File: src/rtl/game_io_pkg.sv
// Shared encodings for the game register controller and the PS/2 key handshake.
package game_io_pkg;

  localparam logic [1:0] GS_TITLE = 2'd0;
  localparam logic [1:0] GS_PLAY  = 2'd1;
  localparam logic [1:0] GS_OVER  = 2'd2;

  localparam logic [1:0] KEY_NONE    = 2'd0;
  localparam logic [1:0] KEY_PRESS   = 2'd1;
  localparam logic [1:0] KEY_RELEASE = 2'd2;

  localparam logic [1:0] KS_IDLE     = 2'd0;
  localparam logic [1:0] KS_ACK      = 2'd1;
  localparam logic [1:0] KS_WAIT_CLR = 2'd2;

  localparam int unsigned SCORE_MAX_DEFAULT = 9999;

  // True when a processor write carries a defined game state encoding.
  function automatic logic is_legal_game_state(input logic [31:0] value);
    return value <= {30'd0, GS_OVER};
  endfunction

endpackage

File: src/rtl/ps2_key_handshake.sv
// PS/2 space-key acknowledge FSM: accepts one event, holds the acknowledge for
// ACK_HOLD cycles, then waits for the PS/2 side to drop its event code.
module ps2_key_handshake
  import game_io_pkg::*;
#(
  parameter int ACK_HOLD = 8
) (
  input  logic       clock_i,
  input  logic       reset_i,
  input  logic [1:0] space_state_i,
  output logic       key_press_o,
  output logic       reset_space_state_o
);

  localparam int CW = (ACK_HOLD > 1) ? $clog2(ACK_HOLD) : 1;
  localparam logic [CW-1:0] HOLD_LAST = CW'(ACK_HOLD - 1);

  logic [1:0]    state_q, state_d;
  logic [CW-1:0] cnt_q, cnt_d;

  // Events seen outside IDLE are dropped on purpose; this is the debounce.
  always_comb begin
    state_d     = state_q;
    cnt_d       = cnt_q;
    key_press_o = 1'b0;
    case (state_q)
      KS_IDLE: begin
        cnt_d = '0;
        if (space_state_i == KEY_PRESS) begin
          state_d     = KS_ACK;
          key_press_o = ~reset_i;
        end else if (space_state_i == KEY_RELEASE) begin
          state_d = KS_ACK;
        end
      end
      KS_ACK: begin
        if (cnt_q == HOLD_LAST) begin
          state_d = KS_WAIT_CLR;
          cnt_d   = '0;
        end else begin
          cnt_d = cnt_q + CW'(1);
        end
      end
      KS_WAIT_CLR: begin
        if (space_state_i == KEY_NONE) begin
          state_d = KS_IDLE;
        end
      end
      default: begin
        state_d = KS_IDLE;
        cnt_d   = '0;
      end
    endcase
  end

  always_ff @(posedge clock_i) begin
    if (reset_i) begin
      state_q <= KS_IDLE;
      cnt_q   <= '0;
    end else begin
      state_q <= state_d;
      cnt_q   <= cnt_d;
    end
  end

  assign reset_space_state_o = (state_q != KS_IDLE);

endmodule

File: src/rtl/game_reg_controller.sv
// Game-visible register file (game_state, bird_y, score) with write checking,
// reseed pulse and PS/2 key tracking. GAME_AUTO_START_EN lets key presses advance game_state.
module game_reg_controller
  import game_io_pkg::*;
#(
  parameter int unsigned SCORE_MAX  = SCORE_MAX_DEFAULT,
  parameter int          BIRD_Y_MIN = -32,
  parameter int          BIRD_Y_MAX = 447,
  parameter int          ACK_HOLD   = 8
) (
  input  logic        clock,
  input  logic        reset,
  input  logic        w_game_state,
  input  logic        w_bird_y,
  input  logic        w_score,
  input  logic [31:0] val_out,
  input  logic        key_clr,
  input  logic [1:0]  space_state,
  output logic        reset_space_state,
  output logic [1:0]  game_state,
  output logic [31:0] bird_y,
  output logic [31:0] score,
  output logic        random_reset,
  output logic        key_press,
  output logic        key_pending,
  output logic        write_err
);

  localparam logic [31:0] SCORE_MAX_V  = 32'(SCORE_MAX);
  localparam logic [31:0] BIRD_Y_MIN_V = 32'(BIRD_Y_MIN);
  localparam logic [31:0] BIRD_Y_MAX_V = 32'(BIRD_Y_MAX);

  logic [1:0]  game_state_q, game_state_d;
  logic [31:0] bird_y_q, bird_y_d;
  logic [31:0] score_q, score_d;
  logic        random_reset_q, random_reset_d;
  logic        key_pending_q, key_pending_d;
  logic        write_err_q, write_err_d;
  logic        gs_write_ok;
  logic        score_clear;

  ps2_key_handshake #(
    .ACK_HOLD(ACK_HOLD)
  ) u_key (
    .clock_i            (clock),
    .reset_i            (reset),
    .space_state_i      (space_state),
    .key_press_o        (key_press),
    .reset_space_state_o(reset_space_state)
  );

  // A processor strobe always beats a hardware-initiated state change.
  always_comb begin
    gs_write_ok  = w_game_state && is_legal_game_state(val_out);
    game_state_d = game_state_q;
    write_err_d  = write_err_q;
    score_clear  = 1'b0;
    if (w_game_state) begin
      if (gs_write_ok) begin
        game_state_d = val_out[1:0];
      end else begin
        write_err_d = 1'b1;
      end
    end
`ifdef GAME_AUTO_START_EN
    else if (key_press) begin
      if (game_state_q == GS_TITLE) begin
        game_state_d = GS_PLAY;
      end else if (game_state_q == GS_OVER) begin
        game_state_d = GS_TITLE;
        score_clear  = 1'b1;
      end
    end
`endif
  end

  always_comb begin
    bird_y_d = bird_y_q;
    if (w_bird_y) begin
      if ($signed(val_out) < BIRD_Y_MIN) begin
        bird_y_d = BIRD_Y_MIN_V;
      end else if ($signed(val_out) > BIRD_Y_MAX) begin
        bird_y_d = BIRD_Y_MAX_V;
      end else begin
        bird_y_d = val_out;
      end
    end
  end

  always_comb begin
    score_d = score_q;
    if (w_score) begin
      score_d = (val_out > SCORE_MAX_V) ? SCORE_MAX_V : val_out;
    end else if (score_clear) begin
      score_d = '0;
    end
  end

  // A press in the same cycle as any clear source still leaves the key pending.
  always_comb begin
    key_pending_d = key_pending_q;
    if (key_clr || (gs_write_ok && (game_state_d != game_state_q))) begin
      key_pending_d = 1'b0;
    end
    if (key_press) begin
      key_pending_d = 1'b1;
    end
    random_reset_d = (game_state_q == GS_TITLE) && (game_state_d == GS_PLAY);
  end

  always_ff @(posedge clock) begin
    if (reset) begin
      game_state_q   <= GS_TITLE;
      bird_y_q       <= '0;
      score_q        <= '0;
      random_reset_q <= 1'b0;
      key_pending_q  <= 1'b0;
      write_err_q    <= 1'b0;
    end else begin
      game_state_q   <= game_state_d;
      bird_y_q       <= bird_y_d;
      score_q        <= score_d;
      random_reset_q <= random_reset_d;
      key_pending_q  <= key_pending_d;
      write_err_q    <= write_err_d;
    end
  end

  assign game_state   = game_state_q;
  assign bird_y       = bird_y_q;
  assign score        = score_q;
  assign random_reset = random_reset_q;
  assign key_pending  = key_pending_q;
  assign write_err    = write_err_q;

endmodule

File: config.mk
export PLATFORM = ihp-sg13g2
export DESIGN_NAME = game_reg_controller
export DESIGN_NICKNAME = d
export VERILOG_FILES = /design/src/rtl/game_io_pkg.sv /design/src/rtl/ps2_key_handshake.sv /design/src/rtl/game_reg_controller.sv
export SDC_FILE = /design/constraint.sdc
export NUM_CORES = 1
export LEC_CHECK = 0
export BUFFER_PORTS_ARGS = -buffer_cell sg13g2_buf_2
export CORE_UTILIZATION = 30
export CTS_CLUSTER_DIAMETER = 60
export DETAILED_ROUTE_END_ITERATION = 12
export GPL_TIMING_DRIVEN = 0
export PLACE_DENSITY = 0.66
export SKIP_CTS_REPAIR_TIMING = 1
export SYNTH_ARGS = -nofsm -noshare
export SYNTH_HDL_FRONTEND = slang
export SYNTH_SLANG_ARGS = --single-unit
File: constraint.sdc
create_clock -name clock -period 1.6 [get_ports clock]
set_input_delay 0.32 -clock clock [delete_from_list [all_inputs] [get_ports clock]]
set_output_delay 0.32 -clock clock [all_outputs]
set_load 0.005 [all_outputs]
# Word-level counts from Yosys, hierarchy flattened
# Index checks and enable logic that the tools add are counted.
word_totals:
  regBits: 74
  in_bits: 40
  output_inout_bits: 71
  wordCells: 53
op_classes:
  addsub: 1
  n_lt_le_gt_ge: 4
  n_eq_ne: 10
  muxes: 17
  bitwise_logic: 2
  n_reduce_logical: 11
op_table:
  columns: ["op", "count"]
  rows:
  - ["$mux W32", 4]
  - ["$gt A32 B10 Y1 const B", 1]
  - ["$gt A32 B14 Y1 const B", 1]
  - ["$le A32 B2 Y1 const B", 1]
  - ["$lt A32 B6 Y1 const B", 1]
  - ["$mux W2", 6]
  - ["$eq A2 B1 Y1 const B", 3]
  - ["$logic_not A2 Y1", 3]
  - ["$pmux W2 S3", 1]
  - ["$pmux W3 S2", 1]
  - ["$eq A2 B2 Y1 const B", 2]
  - ["$mux W1", 4]
  - ["$ne A2 B1 Y1 const B", 2]
  - ["$reduce_bool A2 Y1", 2]
  - ["$add A3 B1 Y3 const B", 1]
  - ["$eq A3 B3 Y1 const B", 1]
  - ["$logic_and A1 B1 Y1", 3]
  - ["$mux W3", 1]
  - ["$ne A3 B1 Y1 const B", 1]
  - ["$reduce_and A3 Y1", 1]
  - ["$ne A2 B2 Y1", 1]
  - ["$not A1 Y1", 2]
  - ["$reduce_and A2 Y1", 1]
  - ["$logic_or A1 B1 Y1", 1]

# Depth between registers and ports, before layout
# Gate-level depths: netlist (run 1).
depth:
  word_depth: 9
  depth_mapped: 6

# By module
# Synthesis (run 1) repeated with hierarchy kept, for this count alone.
unflattened:
  cells_unflattened: 242
  hier_area_um2: 3565.2
modules_own_cells:
  columns: ["mod", "instances", "cells_per_inst", "area_per_inst_um2", "seq_area_each_um2"]
  rows:
  - ["game_reg_controller", 1, 210, 3062.7, 1420.7]
  - ["ps2_key_handshake", 1, 32, 502.5, 244.9]

# Least setup slack after synthesis (run 1)
# OpenSTA, ideal clock, no wires.
synth_path:
  kind: "in2reg"
  startpoint: "in val_out[28]"
  endpoint: "reg score_q[5] (netlist: score[5])"
  setup_ps: 117
  t_arrival_ps: 1114
  t_required_ps: 1483
  path_slack_ps: 369
  stages: 6
  n_path_buf: 1
  cell_sequence: "or4_2 nor4_1 nand4_1 a21oi_1 buf_4 a21o_1"
synth_between:
  elab_chain_len: 3
synth_rtl:
  columns: ["item", "line", "text"]
  rows:
  - ["from (decl)", "game_reg_controller.sv:16", "input logic [31:0] val_out,"]
  - ["$gt A32 B14 Y1", "game_reg_controller.sv:93", "score_d = (val_out > SCORE_MAX_V) ? SCORE_MAX_V : val_out;"]
  - ["$mux W32", "game_reg_controller.sv:93", null]
  - ["$mux W32", "game_reg_controller.sv:92", "if (w_score) begin"]
  - ["to (signal assigned)", "game_reg_controller.sv:122", "score_q <= score_d;"]
  - ["to (decl)", "game_reg_controller.sv:35", "logic [31:0] score_q, score_d;"]
# No other way between the ends. The select of a mux whose other input is x is not followed.
# A chain may end at the register's enable or synchronous reset.

# Worst setup path in the final report (run 1)
layout_path:
  startpoint: "in val_out[28]"
  endpoint: "reg score_q[7] (netlist: score[7])"
# Same word-level chain as after synthesis.

==> results of run 1 <==
-- power by group through the flow --
| stage | Clock [uW] | Combinational, uW | Sequential (uW) |
|---|---|---|---|
| floorplan | 0 | 92.3 | 1210 |
| global placement | 0 | 210 | 1220 |
| detailed placement | 0 | 222 | 1210 |
| CTS | 449 | 223 | 1200 |
| global route | 491 | 253 | 1200 |
| finish | 434 | 225 | 1200 |
-- critical path, delay by kind of cell --
| kind | cells | cell delay (ns) |
|---|---|---|
| simple gates | 3 | 0.52 |
| buf+inv | 3 | 0.37 |
| compound gates | 2 | 0.28 |
-- sequential cells by signal (all words and copies together) (netlist names) --
register	count
bird_y	10
game_state	2
key_pending	1
random_reset	1
score	14
u_key.cnt_q	3
u_key.state_q	2
write_err	1
-- synthesized netlist by cell type, drive strengths merged --
cell type  count  area [sq um]
a21o           6          76.2
a21oi         24           218
a22oi          3          32.5
and3           1          12.7
buf           47           348
dfrbpq        34          1670
inv           19           103
nand2         13          94.3
nand2b         5          45.4
nand3          2          18.1
nand4         12           131
nor2          17           123
nor2b          8          72.6
nor3          12           116
nor4          12           152
o21ai         23           209
or2            1          9.07
or3            3          38.1
or4            1          16.3
tiehi          1          7.26
tielo          1          7.26
xnor2          1          14.5
xor2           4          58.1
-- worst paths after layout --
kind / slack (ns) / from / end
max: 0.21 / val_out[28] / score[7]
min: 0.29 / w_game_state / write_err
max reg2reg: 0.87 / u_key.state_q[0] / u_key.cnt_q[0]
min reg2reg: 0.30 / score[11] / score[11]
-- placed cells by master (no fill, tap or decap), types with 2 or more instances in the layout --
master | netlist | layout
o21ai_1 | 23 | 23
buf_1 | 46 | 56
nand3_1 | 2 | 2
tiehi | 1 | 34
nor4_1 | 10 | 10
a22oi_1 | 3 | 3
a21oi_1 | 24 | 24
nor3_1 | 11 | 11
tielo | 1 | 18
a21o_1 | 6 | 6
buf_2 | 0 | 91
buf_4 | 1 | 10
nand2_1 | 13 | 13
dfrbpq_1 | 34 | 34
nor4_2 | 2 | 2
nor2b_1 | 8 | 8
nand2b_1 | 5 | 5
inv_1 | 19 | 25
nand4_1 | 12 | 12
or3_1 | 3 | 3
xor2_1 | 4 | 4
nor2_1 | 17 | 17
-- cell type report --
class / instances / area (sq um)
Clock inverter: 6 / 32.7
Fill cell: 749 / 6490
Tie cell: 52 / 377
Multi-Input combinational cell: 148 / 1440
Sequential cell: 34 / 1670
Inverter: 19 / 103
Clock buffer: 9 / 131
Timing Repair Buffer: 101 / 898
Buffer: 47 / 348
-- metal layers --
layer | routed length (um) | up-vias
Metal2 | 5290 | 899
Metal4 | 144 | 0
Metal3 | 4350 | 29
Metal1 | - | 1126
Metal5 | 0 | -
-- stage by stage --
step | setup WS, ns | utilization
after floorplan | 0.369 | -
after global placement | 0.107 | 0.414
after detailed placement | -0.0373 | 0.421
after CTS | 0.195 | 0.435
after global routing | 0.104 | 0.435
final | 0.210 | 0.435
-- kinds of logic after synthesis --
family	count (synthesis)
other	2
AO/OA/AOI/OAI	56
flip-flops	34
AND/OR/NAND/NOR	87
XOR/XNOR	5
buffers and inverters	66
==> summary.md, run 1 <==
| Metric | Value |
|---|---|
| Port Buffers | `91` |
| Int Pwr | `1500 uW` |
| Well Taps | `0` |
| Hold Path Stages | `3` |
| Hold_ws | `0.292 ns` |
| Number of max-cap violations | `0` |
| P_leak | `0.422 uW` |
| Xor/xnor cell area share of the yosys netlist | `0.0203` |
| Worst Hold Class | `in2reg` |
| CP cell instances | `buf_2 > or4_2 > nor4_1 > nand4_1 > a21oi_1 > buf_4 > buf_1 > a21o_1` |
| Worst VDD drop | `3.39 mV` |
| Total GRT Usage | `0.0639` |
| # diodes | `0` |
| DR WL/cell | `23.5 um` |
| Initial antenna violation count | `0` |
| CP max-delay cell | `or4_2` |
| Vias post-DR | `2054` |
| Htree depth | `3` |
| Post-synthesis mux area share | `0` |
| Cell Area, Placed | `4830 sq um` |
| GPL Wtd Cong | `0.569` |
| DR pass1 iterations | `4` |
| Status | `finished, final reports clean` |
| Nets | `452` |
| Die Ht | `144 um` |
| Vias in the first global route | `2104` |
| Critical Path Fanout Max | `8` |
| Slew headroom | `0.884` |
| WP data arrival | `1.50 ns` |
| CP Capture Type | `flop` |
| Mapped Cells | `250` |
| Share of cells above drive strength 1 | `0.252` |
| Metal3 Usage GRT | `0.101` |
| Cells after DPL | `401` |
| I/O pins | `111` |
| Simple-Gate Fraction of Synth Area | `0.232` |
| Global route overflow | `0` |
| Slowest stage delay, CP | `0.24 ns` |
| Critical Path RT | `1.71 ns` |
| Avg Inst Size Synth | `14.3 sq um` |
| Sequential-to-total area share from yosys stat | `0.467` |
| CTS Buf Count | `9` |
| Kind of critical path | `in2reg` |
| Worst Reg-to-Reg Cells | `3` |
| Maximum clock rate | `0.719 GHz` |
| Setup_tns | `0 ns` |
| Clock-pin slew of the registers on the worst-case setup and hold paths | `0.04 ns` |
| Metal2 Use GR | `0.162` |
| Clock share of power | `0.233` |
| DRT iter0 DRCs | `120` |
| Final WL | `9.79 mm` |
| RSZ-0062 raised after global routing | `false` |
| Overall power | `1860 uW` |
| Sequential power share | `0.646` |
| Distinct cells, synth | `26` |
| Chip Width | `144 um` |
| Core area | `11500 sq um` |
| Final Hold Fails | `0` |
| Synth Register Bits | `34` |
| Min Tclk post-route | `1.39 ns` |
| Switching component of the power | `355 uW` |
| Main combinational cell family by area after synthesis | `simple AND/OR/NAND/NOR gates` |
| Ys Warns | `1` |
| Vias per cell | `4.94` |
| Global routing's busiest layer | `Metal2` |
| Combinational Power Share | `0.121` |
| Clk root buf | `buf_4` |
| Mapped cell area | `3570 sq um` |
| Global-route wire length before repair | `14.7 mm` |
| Period utilization | `0.869` |
| Clock latency on the worst-skew pair | `0.22 ns` |
| Clock sink count | `34` |
| Detail Placement HPWL | `8.26 mm` |
| Setup Skew | `0.00435 ns` |
| CTS max path bufs | `2` |
| Post-route DRC | `0` |
| Worst Tran Pin Value | `0.290 ns` |
| TritonCTS clock tree | `built` |
| Starting Density | `0.311` |
| Grt Metal4 use | `0` |
| Max-fanout violation count | `0` |
| Finished Layout Cells | `416` |
| Final-report setup violation count | `0` |
| Pwr Density | `373 nW/um^2` |
| Complex-gate fraction of the synthesized area | `0.150` |
| Net Sw Frac | `0.191` |
| Die area | `20800 sq um` |
| FP Rows | `28` |
| Final Cell Area | `4990 sq um` |
| Syn-to-layout area delta | `39.9%` |
| Largest net degree at the start of global routing | `9` |
| ANT nets after route | `0` |
| Max-slew violations | `0` |
| Worst setup SP type | `input port` |
No activity file was read; power rests on OpenSTA's default activity.
==> run 2, diff against run 1 <==
--- a/config.mk
+++ b/config.mk
@@ -10,8 +10,9 @@
 export CTS_CLUSTER_DIAMETER = 60
 export DETAILED_ROUTE_END_ITERATION = 12
 export GPL_TIMING_DRIVEN = 0
-export PLACE_DENSITY = 0.66
+export PLACE_DENSITY = 0.68
 export SKIP_CTS_REPAIR_TIMING = 1
 export SYNTH_ARGS = -nofsm -noshare
 export SYNTH_HDL_FRONTEND = slang
+export SYNTH_HIERARCHICAL = 1
 export SYNTH_SLANG_ARGS = --single-unit
==> constraint.sdc (replaced) <==
create_clock -name clock -period 1.15 [get_ports clock]
set_input_delay 0.23 -clock clock [delete_from_list [all_inputs] [get_ports clock]]
set_output_delay 0.23 -clock clock [all_outputs]
set_load 0.005 [all_outputs]
==> run 2 against run 1 <==
- worst setup slack worse by 0.19 ns
- total power grew 39%
- first-iteration DRC count decreased by 30%
- combinational power rose by 41%
- final area rose by 2.9%
- sequential power increased by 39%
- die area hardly changed
- largest cell class unchanged
==> summary.md, run 2 <==
| Metric | Value |
|---|---|
| Count leader, synth | `buf_1` |
| Mapped Cells | `242` |
| Commonest cells after routing, fill and taps aside | `buf_2 (96), buf_1 (61), dfrbpq_1 (34), tiehi (34), inv_1 (24)` |
| Combinational Power Share | `0.123` |
| GPL Wtd Cong | `0.596` |
| ANT nets after route | `0` |
| Largest net degree at the start of global routing | `9` |
| Distinct cells, synth | `29` |
| CP Capture Type | `flop` |
| Maximum clock rate | `0.882 GHz` |
| Status | `finished, final reports clean` |
| Net Sw Frac | `0.190` |
| Final-report setup violation count | `0` |
| TritonCTS clock tree | `built` |
| Clock latency on the worst-skew pair | `0.22 ns` |
| Ys Warns | `4` |
| Hold Path Stages | `2` |
| FP Rows | `28` |
| Period utilization | `0.986` |
| Synth Flop Type | `dfrbpq_1` |
| Switching component of the power | `492 uW` |
| Hold_ws | `0.134 ns` |
| Finished Layout Cells | `420` |
| DR WL/cell | `23.3 um` |
| Die area | `20700 sq um` |
| Clock share of power | `0.233` |
| Nets | `456` |
| Vias in the first global route | `2101` |
| Avg Inst Size Synth | `14.7 sq um` |
| Top cell type's share of synthesized area | `0.467` |
| Pwr Density | `505 nW/um^2` |
| Core area | `11500 sq um` |
| Cells after DPL | `397` |
| Commonest cells in the netlist | `buf_1 (45), dfrbpq_1 (34), o21ai_1 (23), a21oi_1 (20), inv_1 (18)` |
| Htree depth | `3` |
| CTS max path bufs | `2` |
| Critical Path Fanout Max | `8` |
| CTS Buf Count | `9` |
| DRT iter0 DRCs | `84` |
| Setup Skew | `0.00188 ns` |
| Post-route DRC | `0` |
| Clock sink count | `34` |
| Share of cells above drive strength 1 | `0.279` |
| Max reg flops | `14` |
| Min Tclk post-route | `1.13 ns` |
| Worst Hold Class | `in2reg` |
| Critical Path RT | `1.27 ns` |
| Slew headroom | `0.869` |
| Worst Reg-to-Reg Cells | `6` |
| Worst setup SP type | `input port` |
| DR pass1 iterations | `4` |
| Sequential power share | `0.644` |
| Final Hold Fails | `0` |
| Total GRT Usage | `0.0644` |
| Starting Density | `0.311` |
| Global-route wire length before repair | `14.6 mm` |
| Vias per cell | `4.77` |
| Worst VDD drop | `5.72 mV` |
| Setup ws final | `0.0159 ns` |
| Synth Register Bits | `34` |
| Port Buffers | `92` |
| Filler cell count | `748` |
| WP data arrival | `1.25 ns` |
| Yosys top cell by area | `dfrbpq_1` |
| Chip Width | `144 um` |
| Worst Tran Pin Value | `0.329 ns` |
| Kind of critical path | `in2reg` |
| Number of max-cap violations | `0` |
| Die Ht | `144 um` |
| Synth area leaders | `dfrbpq_1 (47%), buf_1 (9.2%), o21ai_1 (5.9%)` |
| Initial antenna violation count | `0` |
| Global route overflow | `0` |
| Int Pwr | `2100 uW` |
| Mapped cell area | `3570 sq um` |
| Dpl ws | `-0.568 ns` |
| Final Cell Area | `5140 sq um` |
| Clk root buf | `buf_4` |
| Final WL | `9.80 mm` |
| I/O pins | `111` |
| # diodes | `0` |
| Sequential-to-total area share from yosys stat | `0.467` |
| P_leak | `0.413 uW` |
| Detail Placement HPWL | `8.06 mm` |
| Max-fanout violation count | `0` |
| Max-slew violations | `0` |
| Cell Area, Placed | `4860 sq um` |
| Syn-to-layout area delta | `44.1%` |
| Vias post-DR | `2004` |
| Commonest non-fill, non-tap cell in the layout | `buf_2` |
| Well Taps | `0` |
| Clock-pin slew of the registers on the worst-case setup and hold paths | `0.05 ns` |
==> run 2: cell count changes after synthesis, moves of 4 or more <==
cell,before,now
nor4_1,10,5
nor2_1,17,13
nand2_1,13,7
a21oi_1,24,20
==> run 2: cell families (layout without fill, tap and decap cells) <==
| family | count (synthesis) | in the layout | synth area share |
|---|---|---|---|
| buf+inv | 64 | 193 | 0.126 |
| other cells | 3 | 52 | 0.00611 |
| compound gates | 53 | 53 | 0.145 |
| xor+xnor | 5 | 5 | 0.0204 |
| simple gates | 81 | 81 | 0.226 |
| mux | 2 | 2 | 0.0102 |
| flops | 34 | 34 | 0.467 |
==> run 2: area by class of cell <==
type / instances / area, sq um / area share
repair buffers: 114 / 1030 / 0.200
inverters: 18 / 98.0 / 0.0191
clock buffers: 9 / 131 / 0.0254
flip-flops and latches: 34 / 1670 / 0.324
plain buffers: 46 / 350 / 0.0681
tie cells: 52 / 377 / 0.0734
clock inverters: 6 / 32.7 / 0.00636
multi-input cells: 141 / 1460 / 0.284
==> run 2: path summary, 6_finish.rpt <==
check	from	end	slack, ns
setup reg to reg	u_key/state_q[1]	key_pending	0.31
setup / recovery	val_out[26]	score[12]	0.02
hold / removal	reset	u_key/state_q[0]	0.13
hold reg to reg	write_err	write_err	0.29
==> run 2: per-stage QoR <==
| stage | TNS (ns) | util | power [uW] |
|---|---|---|---|
| after detailed placement | -8.25 | 0.423 | 2000 |
| after global placement | -5.92 | 0.414 | 1980 |
| final | 0 | 0.448 | 2590 |
| after global routing | -0.0670 | 0.448 | 2720 |
| after floorplan | -0.151 | - | 1810 |
| after CTS | -2.68 | 0.437 | 2610 |
==> run 2: power by group through the flow <==
stage / Combinational, uW / Clock, uW / Sequential [uW]
2_1_floorplan: 126 / 0 / 1690
3_3_place_gp: 288 / 0 / 1690
3_5_place_dp: 309 / 0 / 1690
4_1_cts: 310 / 630 / 1670
5_1_grt: 359 / 689 / 1670
6_report: 318 / 605 / 1670
==> run 2: critical path: stages <==
cell and delay (ns):
buf_2 0.07, nor4_2 0.16, nand4_1 0.13, buf_2 0.12
nor4_2 0.16, buf_8 0.13, buf_2 0.12, a21o_1 0.12
==> run 2: per-layer routing <==
metal	global-route usage	wire length (um)	up-vias
Metal3	0.107	4360	27
Metal1	-	-	1118
Metal2	0.156	5350	859
Metal5	0	0	-
Metal4	0	83	0
==> run 3, diff against run 2 <==
--- a/config.mk
+++ b/config.mk
@@ -6,11 +6,11 @@
 export NUM_CORES = 1
 export LEC_CHECK = 0
 export BUFFER_PORTS_ARGS = -buffer_cell sg13g2_buf_2
-export CORE_UTILIZATION = 30
+export CORE_UTILIZATION = 47
 export CTS_CLUSTER_DIAMETER = 60
 export DETAILED_ROUTE_END_ITERATION = 12
 export GPL_TIMING_DRIVEN = 0
-export PLACE_DENSITY = 0.68
+export PLACE_DENSITY = 0.85
 export SKIP_CTS_REPAIR_TIMING = 1
 export SYNTH_ARGS = -nofsm -noshare
 export SYNTH_HDL_FRONTEND = slang
==> constraint.sdc (replaced) <==
create_clock -name clock -period 1.4 [get_ports clock]
set_input_delay 0.28 -clock clock [delete_from_list [all_inputs] [get_ports clock]]
set_output_delay 0.28 -clock clock [all_outputs]
set_load 0.005 [all_outputs]
==> run 3 against run 2 <==
- core utilization rose by 25 points
- final area fell by 1.8%
- global-route usage rose by 2.1 points
- first-iteration DRC count rose by 83%
- critical path depth did not move
- sequential share of layout area rose by 0.59 points
- total power fell by 18%
- count of clock-buffer cells in the layout did not move
- clock power fell by 19%
- via count rose by 0.80%
- routed wire length fell by 6.7%
- largest cell class unchanged
==> summary.md, run 3 (synthesis gave the netlist of run 2 again) <==
| Metric | Value |
|---|---|
| Min Tclk post-route | `1.30 ns` |
| Critical Path RT | `1.51 ns` |
| Cell Area, Placed | `4850 sq um` |
| Nets | `449` |
| DRT iter0 DRCs | `154` |
| RSZ-0062 raised after global routing | `false` |
| R2R Path End | `key_pending` |
| Well Taps | `0` |
| Sequential power share | `0.647` |
| Worst r2r src | `u_key/state_q[1]` |
| Commonest cells after routing, fill and taps aside | `buf_2 (92), buf_1 (59), dfrbpq_1 (34), tiehi (34), inv_1 (24)` |
| R2r setup slk | `0.54 ns` |
| Cells after DPL | `396` |
| Commonest non-fill, non-tap cell in the layout | `buf_2` |
| Vias per cell | `4.89` |
| FP Rows | `22` |
| Reg area | `1670 sq um` |
| Worst Hold Class | `in2reg` |
| Clk root buf | `buf_4` |
| Hold_ws | `0.186 ns` |
| # diodes | `0` |
| Status | `finished, final reports clean` |
| Detail Placement HPWL | `7.82 mm` |
| Syn-to-layout area delta | `41.5%` |
| Chip Width | `122 um` |
| Maximum clock rate | `0.771 GHz` |
| Starting Density | `0.496` |
| Int Pwr | `1720 uW` |
| Net Sw Frac | `0.188` |
| CP Capture Type | `flop` |
| Worst Tran Pin Value | `0.324 ns` |
| Max-slew violations | `0` |
| Vias post-DR | `2020` |
| Initial antenna violation count | `0` |
| Total GRT Usage | `0.0857` |
| Buf+Inv Stages, Crit Path | `3` |
| Critical Path Fanout Max | `8` |
| Htree depth | `3` |
| Final Cell Area | `5050 sq um` |
| Number of max-cap violations | `0` |
| Most frequent CP cell | `nor4_2` |
| Hold Path Stages | `2` |
| WP data arrival | `1.40 ns` |
| Global route overflow | `0` |
| Combinational Power Share | `0.121` |
| Origin of the worst min-delay path | `reset` |
| Worst Reg-to-Reg Cells | `5` |
| Core area | `7190 sq um` |
| Clock sink count | `34` |
| Worst VDD drop | `4.93 mV` |
| Clock-pin slew of the registers on the worst-case setup and hold paths | `0.04 ns` |
| Finished Core Util | `0.702` |
| Slew headroom | `0.871` |
| Critical path's top delay family | `simple AND/OR/NAND/NOR gates` |
| CTS Buf Count | `9` |
| Largest net degree at the start of global routing | `9` |
| Kind of critical path | `in2reg` |
| CP cell instances | `buf_2 > nor4_2 > o21ai_1 > and2_1 > nor4_2 > buf_8 > buf_1 > a21o_1` |
| Max reg flops | `14` |
| Worst Hold End | `u_key/state_q[0]` |
| TritonCTS clock tree | `built` |
| Port Buffers | `92` |
| Clock share of power | `0.233` |
| CTS max path bufs | `2` |
| Finished Layout Cells | `413` |
| DR pass1 iterations | `4` |
| Max-fanout violation count | `0` |
| Filler cell count | `373` |
| CP max-delay cell | `nor4_2` |
| Die Ht | `122 um` |
| P_leak | `0.158 uW` |
| Die area | `14900 sq um` |
| Critical Path Start | `val_out[6]` |
| Global-route wire length before repair | `13.6 mm` |
| Switching component of the power | `398 uW` |
| Final Hold Fails | `0` |
| Vias in the first global route | `2014` |
| Final-report setup violation count | `0` |
| Period utilization | `0.926` |
| Worst setup SP type | `input port` |
| I/O pins | `111` |
| ANT nets after route | `0` |
| Setup Skew | `0.00334 ns` |
| Overall power | `2120 uW` |
| Slowest stage delay, CP | `0.21 ns` |
| Post-route DRC | `0` |
| Clock latency on the worst-skew pair | `0.22 ns` |
| GPL Wtd Cong | `0.588` |
| Area occupied by multi-input gates | `1440 sq um` |
| Final WL | `9.14 mm` |
| DR WL/cell | `22.1 um` |
| Pwr Density | `420 nW/um^2` |
| Share of cells above drive strength 1 | `0.266` |
[run 3: layer usage]
| metal | wire, um | GRT usage |
|---|---|---|
| Metal4 | 225 | 0.00256 |
| Metal3 | 4020 | 0.135 |
| Metal2 | 4900 | 0.215 |
| Metal5 | 0 | 0 |
[run 3: worst max-delay path by stage]
stage | end | slack [ns] | cells past startpoint
after floorplan | game_state[0] | 0.14 | 5
after global placement | score[12] | -0.07 | 7
after detailed placement | score[11] | -0.31 | 7
after CTS | score[12] | -0.08 | 7
after global routing | score[12] | 0.04 | 8
final | score[12] | 0.10 | 8
[run 3: metrics by stage]
step                      TNS, ns  setup slack (ns)
after floorplan                 0             0.142
after global placement     -0.549           -0.0695
after detailed placement    -2.97            -0.314
after CTS                  -0.348           -0.0803
after global routing            0            0.0375
final                           0             0.104
[run 3: power groups by stage]
stage	registers, uW	clock network [uW]	logic, uW
after global placement	1390	0	232
after global routing	1370	549	287
after floorplan	1390	0	104
final	1370	493	256
after detailed placement	1390	0	250
after CTS	1370	505	251
[run 3: final cells by class]
cell class | instances | area share
Buffer | 46 | 0.0694
Multi-Input combinational cell | 141 | 0.286
Inverter | 18 | 0.0194
Sequential cell | 34 | 0.330
Tie cell | 52 | 0.0748
Clock inverter | 6 | 0.00647
Clock buffer | 9 | 0.0259
Timing Repair Buffer | 107 | 0.188
[run 3: worst register-to-register path, stage by stage, from the launching register on]
cell and delay, ns:
dfrbpq_1 0.18, buf_1 0.13, nor4_1 0.17, and2_1 0.14, o21ai_1 0.07, o21ai_1 0.04
